### config.mk
export PLATFORM = ihp-sg13g2
export DESIGN_NAME = beat_clock
export DESIGN_NICKNAME = d
export VERILOG_FILES = /design/src/rtl/beat_clock_pkg.sv /design/src/rtl/beat_prescaler.sv /design/src/rtl/beat_clock.sv
export SDC_FILE = /design/constraint.sdc
export NUM_CORES = 1
export LEC_CHECK = 0
export BUFFER_PORTS_ARGS = -buffer_cell sg13g2_buf_2
export CAP_MARGIN = 15
export CORE_MARGIN = 20
export CORE_UTILIZATION = 61
export DETAILED_ROUTE_END_ITERATION = 10
export PLACE_DENSITY_LB_ADDON = 0.2
export RECOVER_POWER = 100
export SYNTH_ARGS = -nofsm -noshare
export SYNTH_HDL_FRONTEND = slang
export SYNTH_HIERARCHICAL = 1
export SYNTH_SLANG_ARGS = --single-unit
### constraint.sdc
create_clock -name clk -period 3 [get_ports clk]
set_clock_uncertainty 0.15 [all_clocks]
set_input_delay 0.45 -clock clk [delete_from_list [all_inputs] [get_ports clk]]
set_output_delay 0.45 -clock clk [all_outputs]
set_load 0.01 [all_outputs]
### src/rtl/beat_clock_pkg.sv
// ---------------------------------------------------------------------------
// beat_clock_pkg - shared widths, constants and FSM states for beat_clock
// Rev 1.0
// ---------------------------------------------------------------------------
`default_nettype none

package beat_clock_pkg;

  localparam int LOW_W              = 10;
  localparam int CROTCHET_W         = 7;
  localparam int TICKS_PER_CROTCHET = 1024;
  localparam int QUAVER_TICK        = 512;
  localparam int PRESCALE_W         = 16;

  typedef enum logic [1:0] {
    ST_IDLE  = 2'd0,
    ST_PLAY  = 2'd1,
    ST_PAUSE = 2'd2,
    ST_DONE  = 2'd3
  } beat_state_e;

endpackage

`default_nettype wire

### src/rtl/beat_prescaler.sv
// ---------------------------------------------------------------------------
// beat_prescaler - 16-bit clock divider with enable/clear; one-cycle tick out
// Rev 1.0
// ---------------------------------------------------------------------------
`default_nettype none

module beat_prescaler
  import beat_clock_pkg::*;
(
  input  logic                  clk,
  input  logic                  rst_n,
  input  logic                  i_en,
  input  logic                  i_clr,
  input  logic [PRESCALE_W-1:0] i_div,
  output logic                  o_tick
);

  logic [PRESCALE_W-1:0] r_cnt;
  logic                  w_term;

  // >= rather than == so a divisor that shrinks mid-count still terminates
  assign w_term = (r_cnt >= (i_div - PRESCALE_W'(1)));
  assign o_tick = i_en && !i_clr && w_term;

  always_ff @(posedge clk or negedge rst_n) begin
    if (!rst_n) begin
      r_cnt <= '0;
    end else if (i_clr) begin
      r_cnt <= '0;
    end else if (i_en) begin
      r_cnt <= w_term ? '0 : (r_cnt + PRESCALE_W'(1));
    end
  end

endmodule

`default_nettype wire

### src/rtl/beat_clock.sv
// ---------------------------------------------------------------------------
// beat_clock - song timebase: tick phase, crotchet index and beat strobes
// Rev 1.0. Option: BEAT_CLOCK_SWING_EN lengthens first-quaver ticks.
// ---------------------------------------------------------------------------
`default_nettype none

module beat_clock
  import beat_clock_pkg::*;
#(
  parameter int CLK_DIV     = 19409,
  parameter int SONG_LEN    = 128,
  parameter int SWING_DELTA = 0
) (
  input  logic                  clk,
  input  logic                  rst_n,
  input  logic                  run,
  input  logic                  loop_en,
  input  logic                  restart,
  output logic [LOW_W-1:0]      low_count,
  output logic [CROTCHET_W-1:0] crotchet,
  output logic                  crotchet_pulse,
  output logic                  quaver_pulse,
  output logic                  playing,
  output logic                  done
);

  localparam logic [LOW_W-1:0]      c_low_max   = LOW_W'(TICKS_PER_CROTCHET - 1);
  localparam logic [LOW_W-1:0]      c_quaver    = LOW_W'(QUAVER_TICK);
  localparam logic [LOW_W-1:0]      c_quaver_m1 = LOW_W'(QUAVER_TICK - 1);
  localparam logic [CROTCHET_W-1:0] c_last      = CROTCHET_W'(SONG_LEN - 1);

  if ((CLK_DIV < 2) || (CLK_DIV > 65535)) begin : g_bad_clk_div
    $error("beat_clock: CLK_DIV out of range");
  end
  if ((SONG_LEN < 2) || (SONG_LEN > 128)) begin : g_bad_song_len
    $error("beat_clock: SONG_LEN out of range");
  end
  if ((SWING_DELTA < 0) || (SWING_DELTA >= CLK_DIV - 1)) begin : g_bad_swing
    $error("beat_clock: SWING_DELTA out of range");
  end

  beat_state_e           r_state;
  beat_state_e           w_state_nxt;
  logic [LOW_W-1:0]      r_low;
  logic [LOW_W-1:0]      w_low_nxt;
  logic [CROTCHET_W-1:0] r_crot;
  logic [CROTCHET_W-1:0] w_crot_nxt;
  logic                  r_cpulse;
  logic                  w_cpulse_nxt;
  logic                  r_qpulse;
  logic                  w_qpulse_nxt;
  logic                  r_playing;
  logic                  r_done;
  logic                  w_pre_en;
  logic                  w_pre_clr;
  logic                  w_tick;
  logic [PRESCALE_W-1:0] w_div;

`ifdef BEAT_CLOCK_SWING_EN
  // Long ticks in the first quaver, short in the second: crotchet length is unchanged
  assign w_div = (r_low < c_quaver) ? PRESCALE_W'(CLK_DIV + SWING_DELTA)
                                    : PRESCALE_W'(CLK_DIV - SWING_DELTA);
`else
  assign w_div = PRESCALE_W'(CLK_DIV);
`endif

  assign w_pre_en  = (r_state == ST_PLAY);
  assign w_pre_clr = restart;

  beat_prescaler u_prescaler (
    .clk    (clk),
    .rst_n  (rst_n),
    .i_en   (w_pre_en),
    .i_clr  (w_pre_clr),
    .i_div  (w_div),
    .o_tick (w_tick)
  );

  always_ff @(posedge clk or negedge rst_n) begin
    if (!rst_n) begin
      r_state <= ST_IDLE;
    end else begin
      r_state <= w_state_nxt;
    end
  end

  always_comb begin
    w_state_nxt  = r_state;
    w_low_nxt    = r_low;
    w_crot_nxt   = r_crot;
    w_cpulse_nxt = 1'b0;
    w_qpulse_nxt = 1'b0;

    if (restart) begin
      w_low_nxt  = '0;
      w_crot_nxt = '0;
      if (run) begin
        w_state_nxt  = ST_PLAY;
        w_cpulse_nxt = 1'b1;
        w_qpulse_nxt = 1'b1;
      end else begin
        w_state_nxt = ST_IDLE;
      end
    end else begin
      case (r_state)
        ST_IDLE: begin
          if (run) begin
            w_state_nxt  = ST_PLAY;
            w_cpulse_nxt = 1'b1;
            w_qpulse_nxt = 1'b1;
          end
        end
        ST_PLAY: begin
          if (!run) begin
            w_state_nxt = ST_PAUSE;
          end
          // A tick on the pause edge is still applied so no clocks are lost
          if (w_tick) begin
            if (r_low == c_low_max) begin
              if (r_crot != c_last) begin
                w_low_nxt    = '0;
                w_crot_nxt   = r_crot + CROTCHET_W'(1);
                w_cpulse_nxt = 1'b1;
                w_qpulse_nxt = 1'b1;
              end else if (loop_en) begin
                w_low_nxt    = '0;
                w_crot_nxt   = '0;
                w_cpulse_nxt = 1'b1;
                w_qpulse_nxt = 1'b1;
              end else begin
                w_state_nxt = ST_DONE;
              end
            end else begin
              w_low_nxt    = r_low + LOW_W'(1);
              w_qpulse_nxt = (r_low == c_quaver_m1);
            end
          end
        end
        ST_PAUSE: begin
          if (run) begin
            w_state_nxt = ST_PLAY;
          end
        end
        default: begin
          w_state_nxt = r_state;
        end
      endcase
    end
  end

  always_ff @(posedge clk or negedge rst_n) begin
    if (!rst_n) begin
      r_low     <= '0;
      r_crot    <= '0;
      r_cpulse  <= 1'b0;
      r_qpulse  <= 1'b0;
      r_playing <= 1'b0;
      r_done    <= 1'b0;
    end else begin
      r_low     <= w_low_nxt;
      r_crot    <= w_crot_nxt;
      r_cpulse  <= w_cpulse_nxt;
      r_qpulse  <= w_qpulse_nxt;
      r_playing <= (w_state_nxt == ST_PLAY);
      r_done    <= (w_state_nxt == ST_DONE);
    end
  end

  assign low_count      = r_low;
  assign crotchet       = r_crot;
  assign crotchet_pulse = r_cpulse;
  assign quaver_pulse   = r_qpulse;
  assign playing        = r_playing;
  assign done           = r_done;

endmodule

`default_nettype wire

Yosys cells after proc, flatten, opt, wreduce, memory -nomap -nowiden
Index checks and enable logic that the tools add are counted.
Storage, ports and cells
  register bits: 39
  logic and storage cells: 66
  bits of input ports: 5
  output and inout port bits: 21
Cells by class
  equal/unequal tests: 8
  multiplexer cells: 35
  order comparisons: 1
  add/sub/neg operators: 3
  reductions and logical operators: 11
Operators with widths (count)
  10-bit two-way mux: 6
  16-bit two-way mux: 3
  7-bit two-way mux: 6
  16-bit by 1-bit adder with 16-bit output, second input constant: 1
  16-bit by 15-bit greater-or-equal comparator with 1-bit output, second input constant: 1
  2-bit two-way mux: 7
  10-bit by 1-bit adder with 10-bit output, second input constant: 1
  10-bit equality test, second input constant: 1
  10-bit by 9-bit equality test with 1-bit output, second input constant: 1
  1-bit two-way mux: 10
  7-bit by 1-bit adder with 7-bit output, second input constant: 1
  7-bit != test, second input constant: 1
  2-bit nonzero test: 3
  2-bit by 1-bit equality test with 1-bit output, second input constant: 2
  2-bit equality test, second input constant: 2
  4-bit by 3-bit != test with 1-bit output, second input constant: 1
  1-bit one-hot mux with 2 select lines: 2
  2-bit one-hot mux with 2 select lines: 1
  4-bit AND reduction: 1
  3-bit AND reduction: 1
  3-bit nonzero test: 1
  1-bit logical AND: 2
  2-bit zero test: 1
  2-bit OR reduction: 1
  1-bit zero test: 1

Longest topological paths before layout
Gate-level depths: netlist of the first run.
  word-level depth: 8
  mapped depth: 14
  gate-level depth less buffers: 11

By module
The synthesis of the first run kept the hierarchy.
Modules (own cells, without submodules)
  beat_prescaler: seq. area each 783.8 sq um, instances 1, area an instance 2817.5 sq um, cells an instance 216
  beat_clock: seq. area each 1126.7 sq um, instances 1, area an instance 2358.7 sq um, cells an instance 150

Least setup slack after synthesis of the first run
No wires, ideal clock.
  path type: flip-flop to flip-flop
  start: register u_prescaler.r_cnt[7]
  end: register r_crot[4], in the netlist crotchet[4]
  path slack: 891 ps
  library setup time: 122 ps
  buffers on the path: 3
  required time: 2728 ps
  clock period less this slack: 2109 ps
  arrival: 1837 ps
  stages on the path, launching flop included: 15
  cells stage by stage: dfrbpq_1 > buf_1 > nand2b_1 > a22oi_1 > or3_1 > a221oi_1 > o21ai_1 > a221oi_1 > and2_1 > nand3b_1 > buf_1 > or4_1 > buf_2 > nor3_1 > mux2_1
On the way
  longest elaborated chain between the ends: 4
Ends and longest elaborated chain
  start: declaration: line beat_prescaler.sv:18  | logic [PRESCALE_W-1:0] r_cnt;
  start signal: assignment: line beat_prescaler.sv:31  | r_cnt <= w_term ? '0 : (r_cnt + PRESCALE_W'(1));
  16-bit by 15-bit greater-or-equal comparator with 1-bit output: line beat_prescaler.sv:22  | assign w_term = (r_cnt >= (i_div - PRESCALE_W'(1)));
  1-bit logical AND: line beat_prescaler.sv:23  | assign o_tick = i_en && !i_clr && w_term;
  via w_tick: line beat_clock.sv:56  | logic w_tick;
  2-bit nonzero test (no source line)
  4-bit AND reduction (no source line)
  end signal: assignment: line beat_clock.sv:161  | r_crot <= w_crot_nxt;
  end: declaration: line beat_clock.sv:46  | logic [CROTCHET_W-1:0] r_crot;
The timed path passes the listed nets, and every way through them passes these cells.
A chain may end at the register's enable or synchronous reset.

Final worst setup path of the first run
  start: register u_prescaler.r_cnt[8]
  end: register r_crot[3], in the netlist crotchet[3]
Same word-level chain as after synthesis.

==> metrics.cfg, run 1 <==
[logic_synthesis]
syn_inst = 366
yosys_warnings = 4
yosysSeqAreaShare = 0.369
syn_area_um2 = 5180
synth_flop_cell = dfrbpq_1
synth_cell_types = 35
syn_area_per_cell_um2 = 14.1
yosys_register_bits = 39

[global_route]
antenna_found_initial = 0
grt_max_degree = 12
grt_overflow_total = 0
grt_pass1_wl_um = 15800
grt_util_all_layers = 0.0765
first_global_vias = 2759

[floorplan]
nWellTaps = 0
coreArea_um2 = 7970
die_h_um = 132
start_util = 0.649
rows = 23
die_w_um = 132
die_area_um2 = 17500
num_io_pins = 26

[clock_network]
cts.path.max_buffers = 2
cts_setup_buffers = 0
cts_tree = built
worstSkewPairLatency_ns = 0.23
h-tree-depth = 3
cts_resized = 0
cts.sink_count = 39
root_buffer = buf_4
cts-buffers-inserted = 9
clk_pin_slew_ns = 0.04
cts.hold.buffers_added = 0

[final_layout]
area_delta_synth_final_pct = 18.6
instances_no_fill = 496
num-nets-final = 502
drive_gt1_frac = 0.0363
final_cell_mix = tiehi (48), tielo (47), dfrbpq_1 (39), buf_1 (39)
design_area_um2 = 6140
antenna_cells = 0
layout_commonest_cell = tiehi

[routing]
ant_nets = 0
vias_per_cell = 5.51
drt_wl_total_um = 9320
drtIter0Drc = 188
drc = 0
dr.pass1.iters = 4
num_vias = 2732
routedWlPerCell_um = 18.8

[hold_path]
holdCritPathClass = register to register

[placed_design]
place.gp.congestion = 0.482
port_buffers = 25
placed_cell_area_um2 = 6060
placed_cells = 486
place_hpwl_um = 7450

[pwr]
p_leak_nw = 129
p_per_area_nw_per_um2 = 164
ir_drop_mv = 2.07

[critical_path]
start_kind = register
crit_type = register to register
arrival_ns = 2.35
crit_fanout = 8
crit_path_end_kind = register
worst_ep_required_time_ns = 2.96

[timing]
hold_viol = 0
max_freq_ghz = 0.419
tightest_slew_ns = 0.304
setup_violations = 0
period_needed_ns = 2.39
fin_crit_sh = 0.795
finalSetupTns_ns = 0
hold-worst-slack_ns = 0.186
slew_headroom = 0.879
slew_viol_final = 0
drv_fanout = 0
rsz0062_at_grt = no

[status]
status = finished clean

[job]
max_cap_viol_count = 0

==> area by class of cell <==
type                            count  area, µm²
Sequential cell                    39       1910
Inverter                           21        114
Clock buffer                        9        131
Multi-Input combinational cell    289       2980
Timing Repair Buffer               42        310
Tie cell                           95        689
Fill cell                         404       1830
Clock inverter                      1       5.44
==> kinds of logic (layout without fill, tap and decap cells) <==
group | count (synthesis) | count (layout) | synth area share
XOR/XNOR | 14 | 14 | 0.0393
AO/OA/AOI/OAI | 76 | 76 | 0.155
multiplexers | 7 | 7 | 0.0245
buffers and inverters | 36 | 73 | 0.0498
other | 2 | 95 | 0.00280
flip-flops | 39 | 39 | 0.369
AND/OR/NAND/NOR | 192 | 192 | 0.359
==> registers in the layout (all words and copies together), names as in the netlist <==
| name | count |
|---|---|
| quaver_pulse | 1 |
| done | 1 |
| crotchet_pulse | 1 |
| u_prescaler/r_cnt | 16 |
| r_state | 2 |
| crotchet | 7 |
| playing | 1 |
| low_count | 10 |
==> worst max-delay path, stage by stage (launching register included) <==
cell	delay, ns
dfrbpq_1	0.27
nand2b_1	0.11
a21oi_1	0.06
or3_1	0.15
a221oi_1	0.09
o21ai_1	0.11
a221oi_1	0.30
and2_1	0.17
nand3b_1	0.18
or4_1	0.31
nor4_1	0.17
mux2_1	0.20
==> path summary, 6_finish.rpt <==
check,start,endpoint,slack (ns),depth (start not counted)
max in group asynchronous,rst_n,u_prescaler/r_cnt[10]$_DFFE_PN0P_,1.82,3
setup / recovery,u_prescaler/r_cnt[8]$_DFFE_PN0P_,crotchet[3]$_DFFE_PN0P_,0.61,11
hold reg to reg,low_count[5]$_DFFE_PN0P_,low_count[5]$_DFFE_PN0P_,0.19,1
hold / removal,low_count[5]$_DFFE_PN0P_,low_count[5]$_DFFE_PN0P_,0.19,1
min in group asynchronous,rst_n,low_count[5]$_DFFE_PN0P_,0.31,1
setup reg to reg,u_prescaler/r_cnt[8]$_DFFE_PN0P_,crotchet[3]$_DFFE_PN0P_,0.61,11
==> synthesized netlist by cell type (3+ instances only) <==
cell type	instances	area share
inv_1	21	0.022
nand4_1	12	0.025
nand2_1	28	0.039
or3_1	5	0.012
mux2_1	7	0.025
nor2b_1	19	0.033
and2_1	12	0.021
and4_1	9	0.025
and3_1	5	0.012
xor2_1	12	0.034
or4_1	5	0.014
a21o_1	13	0.032
a221oi_1	9	0.025
nor3_2	3	0.0095
nor3_1	14	0.025
nand2b_1	17	0.030
nor4_1	7	0.015
dfrbpq_1	39	0.37
o21ai_1	28	0.049
nand3b_1	5	0.012
buf_1	12	0.017
a22oi_1	7	0.015
nor2_1	28	0.039
nand3_1	18	0.032
a21oi_1	18	0.032
==> through the flow <==
step                setup slack, ns  utilization  total power, mW
floorplan                     0.891            -            0.766
global placement              0.789        0.760            0.783
detailed placement            0.673        0.760            0.785
CTS                           0.688        0.777             1.00
global route                  0.370        0.771             1.04
finish                        0.614        0.771             1.00
==> routing by layer <==
metal / track usage / up-vias / routed length (µm)
Metal2: 0.203 / 1174 / 5160
Metal1: - / 1496 / -
Metal4: 0.00161 / 0 / 279
Metal3: 0.113 / 62 / 3880
Metal5: 0 / - / 0
==> power breakdown <==
part | switching [mW] | total (mW) | internal, mW
logic | 0.0457 | 0.0692 | 0.0235
registers | 0.00369 | 0.712 | 0.708
clock network | 0.113 | 0.224 | 0.111
Note: power is estimated with default switching activity, not from simulation.
==> run 2: changes to the inputs <==
- ABC_AREA: not set -> 1
- CORE_UTILIZATION: 61 -> 60
- clock period: 3 -> 2.4 ns (I/O delays scaled with it)
==> run 2 against run 1 <==
  * Clock power is 26% higher
  * Flip-flop and latch count stayed put
  * Largest power group unchanged
  * Worst setup slack worse by 0.40 ns
==> metrics.cfg, run 2 <==
[clock_network]
cts.path.max_buffers = 2  ; unchanged
cts-buffers-inserted = 9  ; unchanged
cts.hold.buffers_added = 0  ; unchanged
root_buffer = buf_4  ; unchanged
cts_setup_buffers = 0  ; unchanged
cts.sink_count = 39  ; unchanged
h-tree-depth = 3  ; unchanged
worstSkewPairLatency_ns = 0.22  ; was 0.23 ns
cts_tree = built  ; unchanged
clk_pin_slew_ns = 0.04  ; about the same

[routing]
drtIter0Drc = 148  ; was 188
dr.pass1.iters = 4  ; unchanged
num_vias = 2344  ; was 2732
routedWlPerCell_um = 17.1  ; was 18.8 µm
drc = 0  ; unchanged
drt_wl_total_um = 7460  ; was 9320 µm
ant_nets = 0  ; unchanged
vias_per_cell = 5.39  ; was 5.51

[placed_design]
place.gp.congestion = 0.495  ; was 0.482
placed_cell_area_um2 = 5260  ; was 6060 µm²
place_hpwl_um = 5830  ; was 7450 µm
port_buffers = 25  ; unchanged

[floorplan]
die_w_um = 130  ; was 132 µm
rows = 23  ; unchanged
coreArea_um2 = 7760  ; was 7970 µm²
nWellTaps = 0  ; unchanged
die_h_um = 130  ; was 132 µm
start_util = 0.621  ; was 0.649
num_io_pins = 26  ; unchanged
die_area_um2 = 16800  ; was 17500 µm²

[final_layout]
final_cell_mix = nand2_1 (87), inv_1 (41), dfrbpq_1 (39), buf_1 (38), nor2_1 (36)  ; was tiehi (48), tielo (47), dfrbpq_1 (39), buf_1 (39)
area_delta_synth_final_pct = 11.1  ; was 18.6%
final_util = 0.690  ; was 0.771
num-nets-final = 441  ; was 502
largest_reg_flops = 16  ; unchanged
antenna_cells = 0  ; unchanged
layout_commonest_cell = nand2_1  ; was tiehi
design_area_um2 = 5360  ; was 6140 µm²
drive_gt1_frac = 0.0782  ; was 0.0363
top_register = u_prescaler/r_cnt  ; unchanged

[logic_synthesis]
syn_area_per_cell_um2 = 13.4  ; was 14.1 µm²
yosys_register_bits = 39  ; unchanged
synth_compound_area_frac = 0.0452  ; was 0.155
synth_area_leaders = dfrbpq_1 (40%), nand2_1 (13%), xnor2_1 (6.3%), nand3_1 (5.6%), nor2_1 (5.6%)  ; was dfrbpq_1 (37%), o21ai_1 (4.9%), nand2_1 (3.9%), nor2_1 (3.9%), xor2_1 (3.4%)
synth_common_cells = nand2_1 (87), inv_1 (40), dfrbpq_1 (39), nor2_1 (37), nand3_1 (30)  ; was dfrbpq_1 (39), nand2_1 (28), nor2_1 (28), o21ai_1 (28), inv_1 (21)
synth_flop_cell = dfrbpq_1  ; unchanged
yosys_warnings = 4  ; unchanged
synth_cell_types = 28  ; was 35
yosysSeqAreaShare = 0.396  ; was 0.369
yosysMostFrequentCell = nand2_1  ; was dfrbpq_1
synth_largest_area_cell = dfrbpq_1  ; unchanged
netlist.area_leader.share = 0.396  ; was 0.369
syn_area_um2 = 4820  ; was 5180 µm²
muxShareOfSynthArea = 0  ; was 0.0245
synth_comb_area_leader = simple AND/OR/NAND/NOR gates  ; unchanged
synthXorXnorAreaFrac = 0.0963  ; was 0.0393
syn_inst = 359  ; was 366
synthSimpleGateAreaFrac = 0.378  ; was 0.359

[global_route]
antenna_found_initial = 0  ; unchanged
grt_util_all_layers = 0.0630  ; was 0.0765
busiest_layer = Metal2  ; unchanged
use_metal2 = 0.174  ; was 0.203
grt_overflow_total = 0  ; unchanged
metal4_usage = 0  ; was 0.00161
first_global_vias = 2315  ; was 2759
grt_max_degree = 9  ; was 12
grtUsagemetal3 = 0.0895  ; was 0.113
grt_pass1_wl_um = 12700  ; was 15800 µm

[pwr]
total_power_mw = 1.30  ; was 1.00 mW
p_per_area_nw_per_um2 = 243  ; was 164 nW/µm²
ir_drop_mv = 4.07  ; was 2.07 mV
p_leak_nw = 167  ; was 129 nW

[timing]
slew_headroom = 0.864  ; was 0.879
hold_viol = 0  ; unchanged
fin_crit_sh = 0.910  ; was 0.795
slew_viol_final = 0  ; unchanged
setup_violations = 0  ; unchanged
max_freq_ghz = 0.458  ; was 0.419 GHz
tightest_slew_ns = 0.340  ; was 0.304 ns
period_needed_ns = 2.18  ; was 2.39 ns
drv_fanout = 0  ; unchanged
hold-worst-slack_ns = 0.154  ; was 0.186 ns

[critical_path]
arrival_ns = 2.13  ; was 2.35 ns
worst_ep_required_time_ns = 2.35  ; was 2.96 ns
crit_fanout = 3  ; was 8
crit_path_end_kind = register  ; unchanged
crit_type = register to register  ; unchanged
start_kind = register  ; unchanged

[status]
status = finished clean  ; unchanged

[job]
max_cap_viol_count = 0  ; unchanged

[hold_path]
holdCritPathClass = register to register  ; unchanged

[run 2: changes by cell type in the layout (fill, tap and decap cells not counted), moves of 14 or more]
cell      before  now
inv_1         22   41
tiehi         48   18
nor2b_1       19    3
nand2b_1      17    3
a21o_1        14    0
o21ai_1       28   10
tielo         47   18
xnor2_1        2   21
nand2_1       28   87
[run 2: cell type report]
type,instances,area (µm²)
fillers,412,2410
tie cells,36,261
flip-flops and latches,39,1910
repair buffers,41,303
multi-input cells,268,2510
clock inverters,1,5.44
clock buffers,9,131
inverters,41,236
[run 2: worst paths after layout]
check                                                   from                           endpoint  slack (ns)  cells after the start
setup / recovery            u_prescaler/r_cnt[1]$_DFFE_PN0P_  u_prescaler/r_cnt[15]$_DFFE_PN0P_        0.22                     16
hold / removal             u_prescaler/r_cnt[13]$_DFFE_PN0P_  u_prescaler/r_cnt[13]$_DFFE_PN0P_        0.15                      2
setup reg to reg            u_prescaler/r_cnt[1]$_DFFE_PN0P_  u_prescaler/r_cnt[15]$_DFFE_PN0P_        0.22                     16
hold reg to reg            u_prescaler/r_cnt[13]$_DFFE_PN0P_  u_prescaler/r_cnt[13]$_DFFE_PN0P_        0.15                      2
max in group asynchronous                              rst_n           low_count[0]$_DFFE_PN0P_        1.35                      3
min in group asynchronous                              rst_n            crotchet[4]$_DFFE_PN0P_        0.20                      1
[run 2: repair_timing]
action                                  4_1_cts  5_1_grt
hold endpoints to repair                      0        0
resized for setup                             0        2
endpoints found under the setup margin        0        2
[run 2: report_power, final]
part	switching [mW]	internal [mW]	total (mW)
Clock	0.143	0.139	0.282
Combinational	0.0623	0.0420	0.104
Sequential	0.00963	0.905	0.915
[run 2: layer usage]
layer	vias to the layer above	wire length [µm]
Metal5	-	0
Metal4	0	201
Metal3	41	2980
Metal2	993	4280
Metal1	1310	-
[run 2: kinds of logic (layout without fill, tap and decap cells)]
kind of cell           after synthesis  count (layout)
AO/OA/AOI/OAI                       24              24
other                                2              36
XOR/XNOR                            32              32
flip-flops                          39              39
AND/OR/NAND/NOR                    212             212
buffers and inverters               50              92
[run 2: critical path: stages (launching register included)]
cell	delay (ns)
dfrbpq_1	0.21
nand2_1	0.12
nor2_1	0.11
nand2_1	0.11
nor2_1	0.12
nand2_1	0.13
nor2_2	0.10
nand2_2	0.08
nor2_2	0.08
nand2_1	0.09
nor2_1	0.10
nand2_1	0.10
nor2_1	0.12
inv_1	0.06
nor4_1	0.14
xnor2_1	0.13
nor2b_2	0.11
[run 2: per-stage QoR]
| step | setup TNS (ns) | std cells | worst slack (ns) |
|---|---|---|---|
| CTS | 0 | 435 | 0.201 |
| detailed placement | 0 | 425 | 0.227 |
| floorplan | 0 | 393 | 0.473 |
| global route | -0.00440 | 435 | -0.00440 |
| global placement | 0 | 425 | 0.235 |
| finish | 0 | 435 | 0.217 |
==> run 3: changes to the inputs <==
- CORE_UTILIZATION: 60 -> 54
- CTS_CLUSTER_SIZE: not set -> 6
- clock period: 2.4 -> 1.8 ns (I/O delays scaled with it)
==> run 3 against run 2 <==
  * First-iteration DRC count fell by 22%
  * Via count rose by 5.2%
  * Critical endpoint is now crotchet[3]$_DFFE_PN0P_
  * Combinational power rose by 63%
  * Largest cell class unchanged
  * Highest routed layer unchanged
  * Largest power group unchanged
==> metrics.cfg, run 3 (same netlist as run 2, synthesis figures left out) <==
[placed_design]
place.gp.congestion = 0.492  ; was 0.495
port_buffers = 25  ; unchanged
place_hpwl_um = 6550  ; was 5830 µm
placed_cell_area_um2 = 5520  ; was 5260 µm²
dp_worst_setup_slack_ns = -0.0414  ; was 0.227 ns

[timing]
max_freq_ghz = 0.566  ; was 0.458 GHz
drv_fanout = 0  ; unchanged
slew_headroom = 0.893  ; was 0.864
fin_ws_ns = 0.0327  ; was 0.217 ns
hold_viol = 0  ; unchanged
setup_violations = 0  ; unchanged
fin_crit_sh = 0.982  ; was 0.910
tightest_slew_ns = 0.269  ; was 0.340 ns
slew_viol_final = 0  ; unchanged
rsz0062_at_grt = yes
period_needed_ns = 1.77  ; was 2.18 ns

[clock_network]
cts-buffers-inserted = 9  ; unchanged
cts_tree = built  ; unchanged
clk_pin_slew_ns = 0.04  ; about the same
cts.sink_count = 39  ; unchanged
root_buffer = buf_4  ; unchanged
h-tree-depth = 3  ; unchanged
cts.path.max_buffers = 2  ; unchanged
worstSkewPairLatency_ns = 0.22  ; about the same

[routing]
dr.pass1.iters = 4  ; unchanged
vias_per_cell = 5.21  ; was 5.39
drt_wl_total_um = 8270  ; was 7460 µm
routedWlPerCell_um = 17.5  ; was 17.1 µm
drtIter0Drc = 116  ; was 148
num_vias = 2465  ; was 2344
drc = 0  ; unchanged
ant_nets = 0  ; unchanged

[pwr]
p_leak_nw = 193  ; was 167 nW
ir_drop_mv = 3.72  ; was 4.07 mV
p_per_area_nw_per_um2 = 306  ; was 243 nW/µm²

[floorplan]
start_util = 0.565  ; was 0.621
die_h_um = 134  ; was 130 µm
die_w_um = 134  ; was 130 µm
die_area_um2 = 18100  ; was 16800 µm²
num_io_pins = 26  ; unchanged
nWellTaps = 0  ; unchanged
coreArea_um2 = 8530  ; was 7760 µm²
rows = 24  ; was 23

[critical_path]
crit_path_end_kind = register  ; unchanged
arrival_ns = 1.70  ; was 2.13 ns
worst_ep_required_time_ns = 1.74  ; was 2.35 ns
crit_fanout = 8  ; was 3
start_kind = register  ; unchanged
crit_type = register to register  ; unchanged

[final_layout]
design_area_um2 = 5760  ; was 5360 µm²
area_delta_synth_final_pct = 19.5  ; was 11.1%
top_register = u_prescaler/r_cnt  ; unchanged
num-nets-final = 479  ; was 441
drive_gt1_frac = 0.142  ; was 0.0782
layout_commonest_cell = buf_1  ; was nand2_1
largest_reg_flops = 16  ; unchanged
fill_cells = 466  ; was 412
final_cell_mix = buf_1 (72), nand2_1 (70), inv_1 (39), dfrbpq_1 (39), nand3_1 (30)  ; was nand2_1 (87), inv_1 (41), dfrbpq_1 (39), buf_1 (38), nor2_1 (36)
final_util = 0.675  ; was 0.690
antenna_cells = 0  ; unchanged

[job]
max_cap_viol_count = 0  ; unchanged

[global_route]
grt_max_degree = 9  ; unchanged
grt_pass1_wl_um = 13800  ; was 12700 µm
grt_overflow_total = 0  ; unchanged
grt_util_all_layers = 0.0668  ; was 0.0630
antenna_found_initial = 0  ; unchanged
first_global_vias = 2422  ; was 2315

[status]
status = finished clean  ; unchanged

[hold_path]
holdCritPathClass = primary input to register  ; was register to register

[run 3: worst max-delay path: stages (launching register included)]
cell and delay (ns):
dfrbpq_1 0.20, inv_2 0.04, a21oi_2 0.07, nand2_2 0.05, nand2_2 0.04, nand2_2 0.05, nand2_2 0.03, nand2_2 0.04
nand2_2 0.03, nand2_2 0.04, nand2_2 0.03, nand2_2 0.04, nand2_2 0.03, nand3_1 0.10, nand2_2 0.05, nand2_2 0.05
nor2_2 0.08, nand2_2 0.07, nor2_2 0.08, nand3_1 0.12, buf_4 0.13, o21ai_1 0.10
[run 3: area by class of cell]
type	count	area (µm²)	share of cell area
clock buffer	9	131	0.0227
clock inverter	1	5.44	0.000945
inverter	41	240	0.0416
multi-input combinational	268	2620	0.454
sequential	39	1910	0.332
tie	36	261	0.0453
timing repair buffer	79	597	0.104
[run 3: power by group]
part	switching, mW	internal, mW
clock network	0.191	0.185
logic	0.102	0.0681
registers	0.00892	1.21
total	0.301	1.46
[run 3: timing repair]
item / in CTS / in global routing
setup buffers: 3 / 4
pin swaps: 0 / 19
hold buffers: 0 / 0
gates resized for setup: 4 / 22
endpoints found under the setup margin: 9 / 28
cloned: 0 / 0
[run 3: stage by stage]
| step | setup TNS (ns) | cells | hold slack (ns) | total power [mW] |
|---|---|---|---|---|
| after floorplan | 0 | 393 | 0.121 | 1.34 |
| after global placement | 0 | 457 | 0.137 | 1.39 |
| after detailed placement | -0.135 | 457 | 0.138 | 1.39 |
| after CTS | 0 | 470 | 0.0847 | 1.76 |
| after global routing | -1.66 | 473 | 0.0851 | 1.83 |
| final | 0 | 473 | 0.0969 | 1.76 |
[run 3: worst paths after layout]
kind                       cells past startpoint                         startpoint  slack (ns)                           endpoint
setup / recovery                              21   u_prescaler/r_cnt[4]$_DFFE_PN0P_        0.03            crotchet[3]$_DFFE_PN0P_
hold / removal                                 3                                run         0.1                  playing$_DFF_PN0_
setup reg to reg                              21   u_prescaler/r_cnt[4]$_DFFE_PN0P_        0.03            crotchet[3]$_DFFE_PN0P_
hold reg to reg                                2  u_prescaler/r_cnt[13]$_DFFE_PN0P_        0.16  u_prescaler/r_cnt[13]$_DFFE_PN0P_
max in group asynchronous                      3                              rst_n        0.84               r_state[1]$_DFF_PN0_
min in group asynchronous                      1                              rst_n        0.25  u_prescaler/r_cnt[13]$_DFFE_PN0P_
[run 3: layer usage]
metal,share of wire,wire (µm),global-route usage,up-vias
Metal2,0.58,4780,0.181,1020
Metal1,-,-,-,1385
Metal5,0,0,0,-
Metal4,0.041,342,0,0
Metal3,0.38,3160,0.0967,60
